--- src/rtl/port_bus_pkg.sv ---
// ---------------------------------------------------------------------------
// port_bus_pkg
// Shared definitions for the port serial bus. Both the bus master and the
// remote expander use these.
//   - Slot layout: every port takes SLOTS_PER_PORT slots per frame. The offsets
//     of the DIR, READ and WRITE slots are measured from 3*p.
//   - slot_last(): index of the final slot of a frame. Slot 0 is the sync slot.
//   - bus_state_e: the frame FSM encoding.
// ---------------------------------------------------------------------------
package port_bus_pkg;

  localparam int SLOTS_PER_PORT = 3;
  localparam int SLOT_DIR       = 1;
  localparam int SLOT_READ      = 2;
  localparam int SLOT_WRITE     = 3;

  typedef enum logic {
    IDLE  = 1'b0,
    FRAME = 1'b1
  } bus_state_e;

  // A frame is slot 0 (sync), then 3 slots per port, then one trailing LAST slot.
  function automatic int slot_last(input int nports);
    return SLOTS_PER_PORT * nports + 1;
  endfunction

endpackage

--- src/rtl/port_io_expander_if.sv ---
// ---------------------------------------------------------------------------
// port_io_expander_if
// Bus-side signals of the port serial bus.
//   port_rst : frame sync. It is high for one cycle, and that cycle is slot 0.
//   data_in  : bus data sampled from the pad.
//   data_out : data the expander drives in its READ slots.
//   data_oe  : pad output enable for data_out.
// Modports:
//   master : the bus master. It drives port_rst and data_in.
//   slave  : the expander. It drives data_out and data_oe.
// ---------------------------------------------------------------------------
interface port_io_expander_if;
  logic       port_rst;
  logic [7:0] data_in;
  logic [7:0] data_out;
  logic       data_oe;

  modport master (
    output port_rst,
    output data_in,
    input  data_out,
    input  data_oe
  );

  modport slave (
    input  port_rst,
    input  data_in,
    output data_out,
    output data_oe
  );
endinterface

--- src/rtl/port_pin_sync.sv ---
// ---------------------------------------------------------------------------
// port_pin_sync
// A WIDTH-bit two-flop synchroniser for asynchronous physical pin inputs.
//   clk     : destination clock
//   rst     : synchronous, active-high reset. It clears both stages.
//   i_async : asynchronous input bits
//   o_sync  : synchronised bits. They lag i_async by 2 cycles.
// ---------------------------------------------------------------------------
module port_pin_sync #(
  parameter int WIDTH = 8
) (
  input  logic             clk,
  input  logic             rst,
  input  logic [WIDTH-1:0] i_async,
  output logic [WIDTH-1:0] o_sync
);

  logic [WIDTH-1:0] r_meta;
  logic [WIDTH-1:0] r_sync;

  always_ff @(posedge clk) begin
    if (rst) begin
      r_meta <= '0;
      r_sync <= '0;
    end else begin
      r_meta <= i_async;
      r_sync <= r_meta;
    end
  end

  assign o_sync = r_sync;

endmodule

--- src/rtl/port_io_expander.sv ---
// ---------------------------------------------------------------------------
// port_io_expander
// Remote-side slave of the port serial bus. It follows the master's slot
// sequence, and each frame begins with port_rst.
// For each port it does three things:
//   - latches a direction byte in the DIR slot,
//   - commits the direction byte and the output byte together in the WRITE slot,
//   - returns the synchronised pin inputs on the bus in the READ slot.
// The pad tristate (data = data_oe ? data_out : 'z) is kept outside this block.
// Ports:
//   clk, rst     : bus clock; synchronous, active-high reset
//   bus          : slave modport (port_rst, data_in in; data_out, data_oe out)
//   i_pin_in     : asynchronous pin inputs, port p = [8p+7:8p]
//   o_pin_out    : pin output values
//   o_pin_oe     : pin output enables (1 = drive)
//   o_frame_done : one-cycle pulse during the LAST slot
//   o_frame_err  : one-cycle pulse in the cycle after a premature sync
//   o_link_lost  : level; the watchdog has expired without a sync
// ---------------------------------------------------------------------------
module port_io_expander
  import port_bus_pkg::*;
#(
  parameter int NPORTS  = 3,
  parameter int TIMEOUT = 255
) (
  input  logic                  clk,
  input  logic                  rst,
  port_io_expander_if.slave     bus,
  input  logic [8*NPORTS-1:0]   i_pin_in,
  output logic [8*NPORTS-1:0]   o_pin_out,
  output logic [8*NPORTS-1:0]   o_pin_oe,
  output logic                  o_frame_done,
  output logic                  o_frame_err,
  output logic                  o_link_lost
);

  localparam int                SLOT_W    = $clog2(SLOTS_PER_PORT * NPORTS + 2);
  localparam logic [SLOT_W-1:0] LAST_S    = SLOT_W'(slot_last(NPORTS));
  localparam int                WDOG_W    = $clog2(TIMEOUT + 1);
  localparam logic [WDOG_W-1:0] TIMEOUT_W = WDOG_W'(TIMEOUT);

  // r_slot is the slot number of the current cycle, except in a cycle where
  // port_rst is high. Such a cycle is slot 0, whatever r_slot says.
  bus_state_e        r_state;
  bus_state_e        w_state_next;
  logic [SLOT_W-1:0] r_slot;
  logic [SLOT_W-1:0] w_slot_next;
  logic [SLOT_W-1:0] w_slot_inc;

  logic              w_active;
  logic              w_premature;
  logic              w_done_next;
  logic              w_expire;
  logic [NPORTS-1:0] w_read_next;
  logic              w_read_any;
  logic [7:0]        w_read_data;
  logic [8*NPORTS-1:0] w_pin_sync;

  logic [WDOG_W-1:0] r_wdog;
  logic              r_link_lost;
  logic              r_frame_done;
  logic              r_frame_err;
  logic              r_data_oe;
  logic [7:0]        r_data_out;

  assign w_slot_inc = r_slot + 1'b1;

  port_pin_sync #(.WIDTH(8 * NPORTS)) u_pin_sync (
    .clk     (clk),
    .rst     (rst),
    .i_async (i_pin_in),
    .o_sync  (w_pin_sync)
  );

  // ---------------- FSM: state register ----------------
  always_ff @(posedge clk) begin
    if (rst) begin
      r_state <= IDLE;
      r_slot  <= '0;
    end else begin
      r_state <= w_state_next;
      r_slot  <= w_slot_next;
    end
  end

  // ---------------- FSM: next state ----------------
  // A sync always starts a new frame. The cycle after the sync is slot 1.
  always_comb begin
    w_state_next = r_state;
    w_slot_next  = r_slot;
    if (bus.port_rst) begin
      w_state_next = FRAME;
      w_slot_next  = SLOT_W'(1);
    end else if (r_state == FRAME) begin
      if (r_slot == LAST_S) begin
        w_state_next = IDLE;
        w_slot_next  = '0;
      end else begin
        w_slot_next = w_slot_inc;
      end
    end
  end

  // ---------------- FSM: outputs / slot decode ----------------
  // w_active blocks every slot action in a sync cycle. Because of this, a
  // premature sync cancels the DIR, WRITE or READ action of its cycle, as
  // well as the data_oe load for the next slot.
  always_comb begin
    w_active    = (r_state == FRAME) && !bus.port_rst;
    w_premature = bus.port_rst && (r_state == FRAME) && (r_slot != LAST_S);
    w_done_next = w_active && (w_slot_inc == LAST_S);
    w_expire    = !bus.port_rst && (r_wdog == TIMEOUT_W - 1'b1);
  end

  // ---------------- per-port shadow / commit registers ----------------
  for (genvar gi = 0; gi < NPORTS; gi++) begin : g_port
    localparam logic [SLOT_W-1:0] DIR_S   = SLOT_W'(SLOTS_PER_PORT * gi + SLOT_DIR);
    localparam logic [SLOT_W-1:0] READ_S  = SLOT_W'(SLOTS_PER_PORT * gi + SLOT_READ);
    localparam logic [SLOT_W-1:0] WRITE_S = SLOT_W'(SLOTS_PER_PORT * gi + SLOT_WRITE);

    logic [7:0] r_dir_shadow;
    logic [7:0] r_dir;
    logic [7:0] r_out;
    logic       w_dir_hit;
    logic       w_write_hit;

    assign w_dir_hit       = w_active && (r_slot == DIR_S);
    assign w_write_hit     = w_active && (r_slot == WRITE_S);
    assign w_read_next[gi] = w_active && (w_slot_inc == READ_S);

    // The direction and output bytes commit on the same edge. Because of
    // this, a port that changes both never shows a mixed old/new state.
    always_ff @(posedge clk) begin
      if (rst) begin
        r_dir_shadow <= '0;
        r_dir        <= '0;
        r_out        <= '0;
      end else begin
        if (w_premature) begin
          r_dir_shadow <= '0;
        end else if (w_dir_hit) begin
          r_dir_shadow <= bus.data_in;
        end

        if (w_write_hit) begin
          r_out <= bus.data_in;
        end

        // On link loss, every pin falls back to an input. The output values are kept.
        if (w_expire) begin
          r_dir <= '0;
        end else if (w_write_hit) begin
          r_dir <= r_dir_shadow;
        end
      end
    end

    assign o_pin_out[8*gi +: 8] = r_out;
    assign o_pin_oe[8*gi +: 8]  = r_dir;
  end

  // ---------------- bus read path ----------------
  // data_oe and data_out are loaded on the edge that enters a READ slot.
  // Because of this, they are valid for exactly that slot.
  always_comb begin
    w_read_any  = 1'b0;
    w_read_data = r_data_out;
    for (int p = 0; p < NPORTS; p++) begin
      if (w_read_next[p]) begin
        w_read_any  = 1'b1;
        w_read_data = w_pin_sync[8*p +: 8];
      end
    end
  end

  always_ff @(posedge clk) begin
    if (rst) begin
      r_data_oe    <= 1'b0;
      r_data_out   <= '0;
      r_frame_done <= 1'b0;
      r_frame_err  <= 1'b0;
    end else begin
      r_data_oe    <= w_read_any;
      r_data_out   <= w_read_data;
      r_frame_done <= w_done_next;
      r_frame_err  <= w_premature;
    end
  end

  // ---------------- watchdog ----------------
  // The watchdog counts cycles since the last sync and saturates at TIMEOUT.
  always_ff @(posedge clk) begin
    if (rst) begin
      r_wdog      <= '0;
      r_link_lost <= 1'b0;
    end else if (bus.port_rst) begin
      r_wdog      <= '0;
      r_link_lost <= 1'b0;
    end else begin
      if (r_wdog != TIMEOUT_W) begin
        r_wdog <= r_wdog + 1'b1;
      end
      if (w_expire) begin
        r_link_lost <= 1'b1;
      end
    end
  end

  assign bus.data_out  = r_data_out;
  assign bus.data_oe   = r_data_oe;
  assign o_frame_done  = r_frame_done;
  assign o_frame_err   = r_frame_err;
  assign o_link_lost   = r_link_lost;

endmodule

--- src/flat_wrapper.sv ---
// flat-port wrapper written by rule: the top's interface ports become plain ports
module port_io_expander_flat import port_bus_pkg::*;
#(
  parameter int NPORTS  = 3,
  parameter int TIMEOUT = 255
)
  (clk, rst, i_pin_in, o_pin_out, o_pin_oe, o_frame_done, o_frame_err, o_link_lost, bus_port_rst, bus_data_in, bus_data_out, bus_data_oe);
  port_io_expander_if bus_i ();
  input  logic clk;
  input  logic rst;
  input  logic [8*NPORTS-1:0] i_pin_in;
  output logic [8*NPORTS-1:0] o_pin_out;
  output logic [8*NPORTS-1:0] o_pin_oe;
  output logic o_frame_done;
  output logic o_frame_err;
  output logic o_link_lost;
  input wire logic [$bits(bus_i.port_rst)-1:0] bus_port_rst;
  input wire logic [$bits(bus_i.data_in)-1:0] bus_data_in;
  output wire logic [$bits(bus_i.data_out)-1:0] bus_data_out;
  output wire logic [$bits(bus_i.data_oe)-1:0] bus_data_oe;
  assign bus_i.port_rst = bus_port_rst;
  assign bus_i.data_in = bus_data_in;
  assign bus_data_out = bus_i.data_out;
  assign bus_data_oe = bus_i.data_oe;
  port_io_expander #(.NPORTS(NPORTS), .TIMEOUT(TIMEOUT)) u_core (.clk(clk), .rst(rst), .bus(bus_i), .i_pin_in(i_pin_in), .o_pin_out(o_pin_out), .o_pin_oe(o_pin_oe), .o_frame_done(o_frame_done), .o_frame_err(o_frame_err), .o_link_lost(o_link_lost));
endmodule
--- config.mk ---
export PLATFORM = asap7
export DESIGN_NAME = port_io_expander_flat
export DESIGN_NICKNAME = d
export VERILOG_FILES = /design/src/rtl/port_bus_pkg.sv /design/src/rtl/port_io_expander_if.sv /design/src/rtl/port_pin_sync.sv /design/src/rtl/port_io_expander.sv /design/src/flat_wrapper.sv
export SDC_FILE = /design/constraint.sdc
export NUM_CORES = 1
export LEC_CHECK = 0
export BUFFER_PORTS_ARGS = -buffer_cell BUFx2_ASAP7_75t_R
export CAP_MARGIN = 10
export CORE_ASPECT_RATIO = 1.4
export CORE_MARGIN = 1
export CORE_UTILIZATION = 55
export CORNER = TC
export CTS_CLUSTER_DIAMETER = 10
export DETAILED_ROUTE_END_ITERATION = 16
export HOLD_SLACK_MARGIN = 6.0
export PLACE_DENSITY = 0.89
export SETUP_SLACK_MARGIN = 50.0
export SYNTH_ARGS = -nofsm -noshare
export SYNTH_HDL_FRONTEND = slang
export SYNTH_HIERARCHICAL = 1
export SYNTH_MINIMUM_KEEP_SIZE = 0
export SYNTH_SLANG_ARGS = --single-unit
--- constraint.sdc ---
# times in ps, capacitances in fF
create_clock -name clk -period 450 [get_ports clk]
set_input_delay 67.5 -clock clk [delete_from_list [all_inputs] [get_ports clk]]
set_output_delay 67.5 -clock clk [all_outputs]
set_load 3 [all_outputs]
==> impl_table.tex, run 1 <==
\begin{tabular}{lr}
\hline
Metric & Value \\
\hline
\multicolumn{2}{l}{\textbf{Status}} \\
Result of the run & completed \\
\multicolumn{2}{l}{\textbf{Floorplanning}} \\
DIE HEIGHT & approximately 16 um \\
Die width & 12.3 um \\
Standard-cell rows & between 50 and 60 \\
Placeable core area & 147 um\^{}2 \\
Count of boundary I/O pins & 95 \\
Die outline area & 202 um\^{}2 \\
Initial Util & 55.7\% \\
\multicolumn{2}{l}{\textbf{STA}} \\
Smallest hold slack & 16.0 ps \\
Final worst path period share & about three quarters \\
Final min period & roughly 340 ps \\
Worst clock skew & 6.73 ps \\
Setup violators final & 0 \\
Final Max Tran Viols & 0 \\
Worst slew pin tran & 172 ps \\
Setup repair after global routing missed its margin & no \\
Final-layout setup total negative slack & 0 ps \\
Maximum operating frequency & 2.91 GHz \\
Final count of hold timing violations & 0 \\
Worst slew margin relative to its limit & 46.4\% \\
\multicolumn{2}{l}{\textbf{Final layout}} \\
N\_diodes & 0 \\
Syn-to-layout area delta & 19.6\% \\
Share of layout cells above drive strength 1 & 41.1\% \\
Area of combinational cells with multiple inputs & 30.3 um\^{}2 \\
Footprint of the flip-flops and latches & roughly 42 um\^{}2 \\
Final \#Nets & 735 \\
Final core utilization & 66.6\% \\
Fill cell count & 618 \\
Post-Layout Inst Area & 97.7 um\^{}2 \\
\multicolumn{2}{l}{\textbf{Synth}} \\
Mean cell area of the mapped netlist & 0.138 um\^{}2 \\
Portion of the post-synthesis area used by sequential elements & 51.7\% \\
Post-synthesis net count & 627 \\
Synth top area cells & DFFHQNx1 52\%, OA211x2 11\%, NAND2x1 7.2\% \\
Number of storage elements in the synthesis netlist & 145 \\
Gate count after technology mapping & 592 \\
Share of the synthesized area in the top cell type & 51.7\% \\
Library cell with the largest summed area after synthesis & DFFHQNx1 \\
Number of distinct library cells after synthesis & 27 \\
Syn Std Cell Area & 81.7 um\^{}2 \\
Synth warn & 34 \\
\multicolumn{2}{l}{\textbf{Clock tree}} \\
Number of post-CTS setup repair buffers & 0 \\
TritonCTS clock tree & built \\
Clock insertion delay at the later pin of the skew report & 85 ps \\
Clock Root Buffer & BUFx4 \\
Hold bufs inserted after CTS & 24 \\
TritonCTS Sinks & 145 \\
Clock-pin slew reported for the worst setup and hold paths after clock tree synthesis & $\sim$18 ps \\
Cells resized by post-CTS repair & 0 \\
H-tree levels & 4 \\
Number of buffers on the longest clock path & 2 \\
Inserted Clock Buffers & 17 \\
\multicolumn{2}{l}{\textbf{Pwr}} \\
Leak Pwr & $\sim$92 nW \\
Total power draw & roughly 0.00081 W \\
Ratio of total power to cell area & between 8000 and 9000 nW/um\^{}2 \\
Maximum resistive drop on vdd & 4500 uV \\
\multicolumn{2}{l}{\textbf{Route}} \\
Count of unresolved DRC violations after routing & 0 \\
Vias per cell & 6.32 \\
Average detailed-routed wire length per instance & between 1.5 and 2 um \\
First-pass iteration count of the detailed router & 4 \\
Routed WL & 1.42 mm \\
Number of routed nets with antenna violations & 0 \\
Detailed-route via count & 5174 \\
Count of routing violations after the opening detailed-route iteration & 133 \\
\multicolumn{2}{l}{\textbf{Critical path}} \\
Arrival time worst endpoint & 414 ps \\
Endpoint class of the critical path & flop \\
Crit path max fanout & 17 \\
CP required & 520 ps \\
Critical path class & reg -> reg \\
Worst path max stage delay & 94 ps \\
Crit-path slowest cell & DFFHQNx1 \\
Category of the worst setup path launch point & flop \\
Ordered cell list for the critical path & OR3x1 > OR4x1 > BUFx6f > NAND2x1 > OA211x2 \\
\multicolumn{2}{l}{\textbf{Global route}} \\
Largest net degree at the start of global routing & 34 \\
GRT Residual Overflow & 0 \\
Via count of the first global-routing pass & 5038 \\
Wire length of the first global-routing pass & 2.30 mm \\
Gr usage total & 8.84\% \\
\multicolumn{2}{l}{\textbf{Placement}} \\
Placed cell areas & 88.6 um\^{}2 \\
RD Place Congestion & 0.546 \\
Buffers added on ports & 94 \\
Detailed placer's ending HPWL & 987 um \\
\multicolumn{2}{l}{\textbf{Flow run}} \\
MaxCap Viol Count & 0 \\
\multicolumn{2}{l}{\textbf{Worst hold path}} \\
Min-Delay Path Class & in -> reg \\
\hline
\end{tabular}
==> registers in the layout, indices dropped and copies added (netlist names) <==
name,count
u_core/bus.data_out,8
u_core/u_pin_sync/o_sync,24
u_core/r_slot,4
u_core/g_port.r_out,24
u_core/r_state,1
u_core/o_link_lost,1
u_core/r_wdog,8
u_core/g_port.r_dir_shadow,24
u_core/g_port.r_dir,24
u_core/bus.data_oe,1
u_core/o_frame_err,1
u_core/u_pin_sync/r_meta,24
u_core/o_frame_done,1
==> synth_stat cells <==
master and number:
XOR2x2 1, OA211x2 76, AOI211x1 1, BUFx3 5
AOI21x1 5, AND2x4 20, INVx8 1, XNOR2x2 2
DFFHQNx1 145, BUFx6f 4, OA21x2 8, INVx1 121
BUFx2 22, AND5x1 1, OR3x1 5, AO221x1 8
AO32x1 8, BUFx12f 4, NOR2x1 32, OR5x1 6
AND3x1 9, AND2x2 8, AND4x1 3, OR2x2 21
OR4x1 5, AO21x1 4, NAND2x1 67
==> power breakdown <==
part	leakage, nW	internal, W	switching (W)
registers	32.1	0.000388	0.00000395
logic	52.5	0.0000193	0.0000201
clock network	7.87	0.000186	0.000195
total	92.4	0.000593	0.000219
==> cell type report <==
cell class,instances,share of cell area [%]
clock buffer,17,3.45
clock inverter,15,4.12
inverter,122,5.56
multi-input combinational,290,31.0
sequential,145,43.3
tap,106,3.16
timing repair buffer,124,9.40
==> kinds of logic after synthesis <==
| family | Yosys count | synth area share (%) |
|---|---|---|
| flip-flops | 145 | 51.7 |
| AO/OA/AOI/OAI | 110 | 15.8 |
| XOR/XNOR | 3 | 0.589 |
| buffers and inverters | 157 | 11.1 |
| AND/OR/NAND/NOR | 177 | 20.8 |
==> layer usage <==
metal / up-vias / wire, um / GRT usage [%]
M6: 0 / 0 / 0
M3: 274 / 772 / 20.0
M1: 2116 / - / -
M7: - / 0 / 0
M5: 0 / 46 / 3.12
M4: 62 / 113 / 3.23
M2: 2722 / 481 / 16.4
==> stage by stage <==
step | worst slack (ps) | std cells
floorplan | 178 | 592
global placement | 123 | 763
detailed placement | 110 | 763
CTS | 109 | 819
global route | 98.5 | 819
finish | 106 | 819
==> worst max-delay path, delay by kind of cell, from the launching register on <==
kind	cells	cell delay, ps
simple gates	3	154
flops	1	94
buf+inv	1	48
compound gates	1	29
==> path summary, 6_finish.rpt <==
check	start	to	slack (ps)	cells after the start
worst min register to register	u_core/u_pin_sync/r_meta[13]	u_core/u_pin_sync/o_sync[13]	44	1
worst max register to register	u_core/r_slot[1]	u_core/g_port[0].r_dir[0]	106	5
worst max-delay path	u_core/r_slot[1]	u_core/g_port[0].r_dir[0]	106	5
worst min-delay path	i_pin_in[12]	u_core/u_pin_sync/r_meta[12]	16	3
==> cells in the final DEF (no fill, tap or decap), types with 8 or more instances in the layout <==
master / n
OA211x2: 76
NOR2x1: 32
AND2x2: 8
OR2x2: 21
INVx1: 121
BUFx10: 16
BUFx2: 118
AND2x4: 20
NAND2x1: 67
AO32x1: 8
OA21x2: 8
AO221x1: 8
AND3x1: 9
DFFHQNx1: 145
Note: power is estimated with default switching activity, not from simulation.
==> run 2, diff against run 1 <==
--- a/config.mk
+++ b/config.mk
@@ -5,16 +5,17 @@
 export SDC_FILE = /design/constraint.sdc
 export NUM_CORES = 1
 export LEC_CHECK = 0
+export ABC_AREA = 1
 export BUFFER_PORTS_ARGS = -buffer_cell BUFx2_ASAP7_75t_R
 export CAP_MARGIN = 10
 export CORE_ASPECT_RATIO = 1.4
 export CORE_MARGIN = 1
-export CORE_UTILIZATION = 55
+export CORE_UTILIZATION = 52
 export CORNER = TC
 export CTS_CLUSTER_DIAMETER = 10
 export DETAILED_ROUTE_END_ITERATION = 16
 export HOLD_SLACK_MARGIN = 6.0
-export PLACE_DENSITY = 0.89
+export PLACE_DENSITY = 0.87
 export SETUP_SLACK_MARGIN = 50.0
 export SYNTH_ARGS = -nofsm -noshare
 export SYNTH_HDL_FRONTEND = slang
==> constraint.sdc (replaced) <==
# times in ps, capacitances in fF
create_clock -name clk -period 310 [get_ports clk]
set_input_delay 46.5 -clock clk [delete_from_list [all_inputs] [get_ports clk]]
set_output_delay 46.5 -clock clk [all_outputs]
set_load 3 [all_outputs]
==> impl_table.tex, run 2 <==
\begin{tabular}{lr}
\hline
Metric & Value \\
\hline
\multicolumn{2}{l}{\textbf{Worst hold path}} \\
Min-Delay Path Class & in -> reg \\
\multicolumn{2}{l}{\textbf{Synth}} \\
Share of the synthesized area in the top cell type & 47.0\% (-4.8 points) \\
Post-synthesis net count & 698 (+11\%) \\
Post-synth ARST share & 0\% (unchanged) \\
Synth top area cells & DFFHQNx1 47\%, NOR2x1 7.4\%, INVx1 6.8\% \\
Library cell with the largest summed area after synthesis & DFFHQNx1 \\
Gate count after technology mapping & 663 (+12\%) \\
Cell with the most instances after synthesis & DFFHQNx1 \\
Number of distinct library cells after synthesis & 26 (-3.7\%) \\
Number of storage elements in the synthesis netlist & 145 (unchanged) \\
Synth warn & 34 (unchanged) \\
Syn Std Cell Area & 90.0 um\^{}2 (+10\%) \\
Mean cell area of the mapped netlist & 0.136 um\^{}2 (-1.7\%) \\
Predominant post-synthesis flop cell & DFFHQNx1 \\
Cell types with the highest counts after synthesis & 145 x DFFHQNx1, 139 x INVx1, 76 x NOR2x1, 41 x AOI21x1, 41 x OA21x2 \\
Portion of the post-synthesis area used by sequential elements & 47.0\% (-4.8 points) \\
\multicolumn{2}{l}{\textbf{Route}} \\
Routed WL & 1.56 mm (+10\%) \\
Count of routing violations after the opening detailed-route iteration & 117 (-12\%) \\
Detailed-route via count & 5549 (+7.2\%) \\
Average detailed-routed wire length per instance & 1.63 um (-5.9\%) \\
Count of unresolved DRC violations after routing & 0 (unchanged) \\
First-pass iteration count of the detailed router & 4 (unchanged) \\
Number of routed nets with antenna violations & 0 (unchanged) \\
Vias per cell & 5.79 (-8.3\%) \\
\multicolumn{2}{l}{\textbf{Clock tree}} \\
Number of buffers on the longest clock path & 2 (unchanged) \\
Clock-pin slew reported for the worst setup and hold paths after clock tree synthesis & 17 ps (about the same) \\
TritonCTS Sinks & 145 (unchanged) \\
H-tree levels & 4 (unchanged) \\
Inserted Clock Buffers & 17 (unchanged) \\
TritonCTS clock tree & built \\
Clock insertion delay at the later pin of the skew report & 86 ps (about the same) \\
Clock Root Buffer & BUFx4 \\
\multicolumn{2}{l}{\textbf{Placement}} \\
Buffers added on ports & 94 (unchanged) \\
Number of instances in the placed design & 856 (+12\%) \\
RD Place Congestion & 0.546 (about the same) \\
Detailed placer's ending HPWL & 1.03 mm (+4.1\%) \\
\multicolumn{2}{l}{\textbf{Final layout}} \\
Syn-to-layout area delta & 23.6\% \\
Commonest non-fill, non-tap cell in the layout & BUFx2 \\
N\_diodes & 0 (unchanged) \\
Fin cells & 958 (+17\%) \\
Footprint of the flip-flops and latches & 42.3 um\^{}2 (+0.10\%) \\
Share of layout cells above drive strength 1 & 38.7\% (-2.3 points) \\
Area of combinational cells with multiple inputs & 39.1 um\^{}2 (+29\%) \\
Final \#Nets & 866 (+18\%) \\
Most frequent cells in the layout & 157 x BUFx2, 142 x DFFHQNx1, 139 x INVx1 \\
Fill cell count & 726 (+17\%) \\
\multicolumn{2}{l}{\textbf{STA}} \\
Final worst path period share & 82.5\% (+6.0 points) \\
Final Max Tran Viols & 0 (unchanged) \\
Setup violators final & 0 (unchanged) \\
Worst slew pin tran & 207 ps (+35.0 ps) \\
Smallest hold slack & 9.24 ps (-6.75 ps) \\
Worst slew margin relative to its limit & 35.4\% (-11 points) \\
Maximum operating frequency & 3.91 GHz (+35\%) \\
Final-layout setup total negative slack & 0 ps (unchanged) \\
Final count of hold timing violations & 0 (unchanged) \\
Final min period & 256 ps (-88.5 ps) \\
Setup repair after global routing missed its margin & yes \\
Worst clock skew & 7.60 ps (+0.869 ps) \\
\multicolumn{2}{l}{\textbf{Critical path}} \\
Category of the worst setup path launch point & flop \\
Endpoint class of the critical path & flop \\
Crit path max fanout & 24 (+7) \\
CP required & 387 ps (-133 ps) \\
Arrival time worst endpoint & 333 ps (-81 ps) \\
Critical path class & reg -> reg \\
\multicolumn{2}{l}{\textbf{Floorplanning}} \\
DIE HEIGHT & 17.6 um (+7.0\%) \\
Placeable core area & 170 um\^{}2 (+16\%) \\
Count of boundary I/O pins & 95 (unchanged) \\
Standard-cell rows & 57 (+7.5\%) \\
Die outline area & 230 um\^{}2 (+14\%) \\
Die width & 13.1 um (+6.6\%) \\
Initial Util & 52.8\% (-2.8 points) \\
\multicolumn{2}{l}{\textbf{Pwr}} \\
Relative contribution of sequential cells to total power & 46.7\% (-1.6 points) \\
Part of the power in the clock network & 45.9\% (-1.0 points) \\
Ratio of total power to cell area & 11000 nW/um\^{}2 (+32\%) \\
Combinational power share & 7.4\% (+2.6 points) \\
P\_int & 0.000904 W (+52\%) \\
Maximum resistive drop on vdd & 10600 uV (+140\%) \\
Share of total power consumed by net switching & 26.2\% (-0.84 points) \\
Leak Pwr & 101 nW (+9.8\%) \\
Power spent charging and discharging nets & 0.000321 W (+46\%) \\
Total power draw & 0.00123 W (+51\%) \\
\multicolumn{2}{l}{\textbf{Flow run}} \\
MaxCap Viol Count & 0 (unchanged) \\
\multicolumn{2}{l}{\textbf{Global route}} \\
GRT Residual Overflow & 0 (unchanged) \\
Gr usage total & 8.65\% (-0.19 points) \\
Wire length of the first global-routing pass & 2.56 mm (+11\%) \\
Via count of the first global-routing pass & 5458 (+8.3\%) \\
Largest net degree at the start of global routing & 59 (+74\%) \\
\multicolumn{2}{l}{\textbf{Status}} \\
Result of the run & completed \\
\hline
\end{tabular}
==> run 2: final cells by class <==
class                      count  share of cell area (%)
timing repair buffer         175                    12.0
clock buffer                  19                    3.60
tap                          114                    2.99
clock inverter                13                    2.24
multi-input combinational    346                    35.2
inverter                     146                    5.92
sequential                   145                    38.0
==> run 2: final timing paths <==
kind,cells after the start,startpoint,to,slack [ps]
worst max-delay path,8,u_core/r_slot[1],u_core/bus.data_out[1],54
worst min-delay path,3,rst,u_core/r_slot[1],9
worst max register to register,8,u_core/r_slot[1],u_core/bus.data_out[1],54
worst min register to register,1,u_core/u_pin_sync/r_meta[1],u_core/u_pin_sync/o_sync[1],45
==> run 2: cells by family (layout without fill, tap and decap cells) <==
group                  after synthesis  in the layout  synth area share, %
AND/OR/NAND/NOR                    193            194                 21.7
AO/OA/AOI/OAI                      147            147                 20.3
XOR/XNOR                             5              5                0.891
flip-flops                         145            145                 47.0
buffers and inverters              173            353                 10.2
==> run 2: stage by stage <==
step           setup WS, ps  utilization, %  cell area, um^2
2_1_floorplan          38.8               -             90.1
5_1_grt                43.5            65.3              111
6_report               54.2            65.3              111
3_5_place_dp           27.7            58.1             98.9
4_1_cts                48.2            64.6              110
3_3_place_gp           31.7            58.1             98.9
==> run 2: timing repair <==
action | 4_1_cts | 5_1_grt
endpoints found under the hold margin | 45 | 8
setup buffers | 2 | 3
pin swaps | 1 | 4
hold buffers | 57 | 7
gates cloned | 1 | 0
endpoints found under the setup margin | 40 | 54
resized for setup | 4 | 9
==> run 2: worst max-delay path: stages (launching register included) <==
cell	delay [ps]
DFFHQNx2	70
NOR2x1	33
NAND2x2	27
NOR2x1	16
BUFx10	33
NAND2x1	21
OAI21x1	14
NOR2x1	14
NOR2x1	10
==> run 2: power by group through the flow <==
stage                     clock network (W)  logic (W)  registers [W]
after floorplan                           0  0.0000591       0.000591
after global placement                    0  0.0000723       0.000591
after detailed placement                  0  0.0000730       0.000591
after CTS                          0.000565  0.0000859       0.000573
after global routing               0.000583  0.0000947       0.000572
final                              0.000563  0.0000902       0.000572
==> run 2: layer usage <==
metal / share of wire (%) / wire [um] / track usage (%)
M5: 4.0 / 62 / 3.07
M2: 32 / 504 / 15.4
M6: 0 / 0 / 0
M4: 7.2 / 112 / 3.01
M7: 0 / 0 / 0
M3: 56 / 878 / 20.3
==> run 3, diff against run 2 <==
==> constraint.sdc (replaced) <==
# times in ps, capacitances in fF
create_clock -name clk -period 220 [get_ports clk]
set_input_delay 33 -clock clk [delete_from_list [all_inputs] [get_ports clk]]
set_output_delay 33 -clock clk [all_outputs]
set_load 3 [all_outputs]
==> impl_table.tex, run 3 (same netlist as run 2, synthesis figures left out) <==
\begin{tabular}{lr}
\hline
Metric & Value \\
\hline
\multicolumn{2}{l}{\textbf{Route}} \\
Detailed-route via count & 6761 (+22\%) \\
Count of routing violations after the opening detailed-route iteration & 84 (-28\%) \\
Routed WL & 2.12 mm (+36\%) \\
Average detailed-routed wire length per instance & 1.90 um (+17\%) \\
First-pass iteration count of the detailed router & 4 (unchanged) \\
Count of unresolved DRC violations after routing & 0 (unchanged) \\
Vias per cell & 6.04 (+4.3\%) \\
Number of routed nets with antenna violations & 0 (unchanged) \\
\multicolumn{2}{l}{\textbf{STA}} \\
Worst slew pin tran & 175 ps (-31.1 ps) \\
Final worst path period share & 112\% (+30 points) \\
Maximum operating frequency & 4.05 GHz (+3.7\%) \\
Setup repair after global routing missed its margin & yes \\
Final Max Tran Viols & 0 (unchanged) \\
Final count of hold timing violations & 0 (unchanged) \\
Setup violators final & 82 (+82) \\
Worst slew margin relative to its limit & 45.2\% (+9.7 points) \\
Final min period & 247 ps (-9.09 ps) \\
Final-layout setup total negative slack & -1230 ps (-1230 ps) \\
Worst clock skew & 5.56 ps (-2.04 ps) \\
Worst path setup slack after routing & -26.7 ps (-80.9 ps) \\
\multicolumn{2}{l}{\textbf{Floorplanning}} \\
Die outline area & 230 um\^{}2 (unchanged) \\
Count of boundary I/O pins & 95 (unchanged) \\
Placeable core area & 170 um\^{}2 (unchanged) \\
DIE HEIGHT & 17.6 um (unchanged) \\
Initial Util & 52.8\% (unchanged) \\
Standard-cell rows & 57 (unchanged) \\
Die width & 13.1 um (unchanged) \\
\multicolumn{2}{l}{\textbf{Placement}} \\
Detailed placer's ending HPWL & 1.08 mm (+5.4\%) \\
Number of instances in the placed design & 887 (+3.6\%) \\
Placed cell areas & 104 um\^{}2 (+5.3\%) \\
RD Place Congestion & 0.541 (-1.0\%) \\
Buffers added on ports & 94 (unchanged) \\
\multicolumn{2}{l}{\textbf{Clock tree}} \\
Clock Root Buffer & BUFx4 \\
Number of buffers on the longest clock path & 2 (unchanged) \\
TritonCTS Sinks & 145 (unchanged) \\
H-tree levels & 4 (unchanged) \\
TritonCTS clock tree & built \\
Clock-pin slew reported for the worst setup and hold paths after clock tree synthesis & 16 ps (about the same) \\
Inserted Clock Buffers & 17 (unchanged) \\
Clock insertion delay at the later pin of the skew report & 85 ps (about the same) \\
\multicolumn{2}{l}{\textbf{Critical path}} \\
Endpoint class of the critical path & flop \\
Arrival time worst endpoint & 316 ps (-17 ps) \\
Crit path max fanout & 8 (-67\%) \\
Category of the worst setup path launch point & flop \\
Register-to-register setup slack & -27 ps (-81 ps) \\
Source of the worst register-to-register timing path & u\_core/r\_state \\
Critical path class & reg -> reg \\
Number of cells on the worst reg-to-reg path & 8 (unchanged) \\
Worst reg2reg path endpoint & u\_core/g\_port[1].r\_dir\_shadow[5] \\
CP required & 289 ps (-98 ps) \\
\multicolumn{2}{l}{\textbf{Global route}} \\
Gr usage total & 10.5\% (+1.9 points) \\
GRT Residual Overflow & 0 (unchanged) \\
Via count of the first global-routing pass & 6334 (+16\%) \\
Largest net degree at the start of global routing & 50 (-15\%) \\
Wire length of the first global-routing pass & 3.10 mm (+21\%) \\
\multicolumn{2}{l}{\textbf{Pwr}} \\
Share of total power consumed by net switching & 23.3\% (-2.9 points) \\
Combinational power share & 9.1\% (+1.7 points) \\
Leak Pwr & 147 nW (+44\%) \\
P\_int & 0.00139 W (+54\%) \\
Power spent charging and discharging nets & 0.000421 W (+31\%) \\
Ratio of total power to cell area & 13900 nW/um\^{}2 (+26\%) \\
Part of the power in the clock network & 46.3\% (+0.4 points) \\
Relative contribution of sequential cells to total power & 44.6\% (-2.1 points) \\
Maximum resistive drop on vdd & 10500 uV (-1.2\%) \\
\multicolumn{2}{l}{\textbf{Worst hold path}} \\
Hold Startpoint & bus\_data\_in[2] \\
Min-Delay Path Class & in -> reg \\
Min-Delay Endpoint & u\_core/g\_port[1].r\_out[2] \\
Hold Path Cell Cnt & 4 (+1) \\
\multicolumn{2}{l}{\textbf{Final layout}} \\
Post-Layout Inst Area & 131 um\^{}2 (+18\%) \\
N\_diodes & 0 (unchanged) \\
Final \#Nets & 1027 (+19\%) \\
Most frequent cells in the layout & 157 x BUFx3, 144 x DFFHQNx1, 135 x BUFx2 \\
Syn-to-layout area delta & 45.3\% \\
Commonest non-fill, non-tap cell in the layout & BUFx3 \\
Share of layout cells above drive strength 1 & 51.9\% (+13 points) \\
Fill cell count & 569 (-22\%) \\
Fin cells & 1119 (+17\%) \\
\multicolumn{2}{l}{\textbf{Flow run}} \\
MaxCap Viol Count & 0 (unchanged) \\
\multicolumn{2}{l}{\textbf{Status}} \\
Result of the run & finished, violations left \\
Failing checks & setup timing \\
\hline
\end{tabular}
[run 3: metrics by stage]
| step | utilization, % | hold slack (ps) | setup slack (ps) | power [W] |
|---|---|---|---|---|
| 2_1_floorplan | - | 35.3 | -51.0 | 0.000919 |
| 3_3_place_gp | 61.1 | 48.9 | -22.7 | 0.000945 |
| 3_5_place_dp | 61.1 | 49.3 | -25.9 | 0.000946 |
| 4_1_cts | 73.4 | 6.65 | -17.9 | 0.00180 |
| 5_1_grt | 76.8 | 7.61 | -32.4 | 0.00185 |
| 6_report | 76.8 | 11.0 | -26.7 | 0.00181 |
[run 3: worst max path at each step]
stage	from	to	slack (ps)	cells past startpoint
6_report	u_core/r_state	u_core/g_port[1].r_dir_shadow[5]	-27	8
5_1_grt	u_core/r_state	u_core/g_port[1].r_dir_shadow[5]	-32	8
4_1_cts	u_core/r_state	u_core/bus.data_out[6]	-18	9
3_5_place_dp	u_core/r_state	u_core/bus.data_out[1]	-26	6
3_3_place_gp	u_core/r_state	u_core/bus.data_out[1]	-23	6
2_1_floorplan	u_core/r_slot[3]	u_core/bus.data_out[0]	-51	7
[run 3: layout make-up]
cell class | count | area, um^2 | area share [%]
flip-flops and latches | 145 | 42.3 | 32.3
inverters | 146 | 6.87 | 5.25
multi-input cells | 346 | 40.9 | 31.2
repair buffers | 336 | 31.3 | 23.9
clock inverters | 7 | 0.860 | 0.658
well taps | 114 | 3.32 | 2.54
clock buffers | 25 | 5.26 | 4.02
[run 3: critical path, stage by stage (launching register included)]
cell and delay, ps:
DFFHQNx2 67, BUFx6f 24, INVx4 7, NAND2x2 11
NOR2x2 18, NAND2x2 29, BUFx3 37, NAND2x1 17
AOI21x1 16
[run 3: timing repair]
| action | in CTS | in global routing |
|---|---|---|
| pin swaps | 39 | 25 |
| cloned | 5 | 2 |
| gates resized for setup | 106 | 21 |
| endpoints found under the setup margin | 157 | 157 |
| setup buffers | 55 | 39 |
| hold buffers | 92 | 7 |
| hold endpoints to repair | 60 | 7 |
[run 3: layer usage]
| layer | global-route usage, % | vias up | wire length, um |
|---|---|---|---|
| M5 | 2.70 | 0 | 52 |
| M3 | 26.0 | 344 | 1260 |
| M4 | 2.92 | 70 | 143 |
| M2 | 18.8 | 3655 | 663 |
| M1 | - | 2692 | - |
| M6 | 0 | 0 | 0 |
| M7 | 0 | - | 0 |
[run 3: power by group through the flow]
stage               Clock, W  Sequential [W]  Combinational (W)
floorplan                  0        0.000832          0.0000866
global placement           0        0.000832           0.000112
detailed placement         0        0.000833           0.000114
CTS                 0.000838        0.000808           0.000151
global route        0.000868        0.000807           0.000171
finish              0.000839        0.000808           0.000165
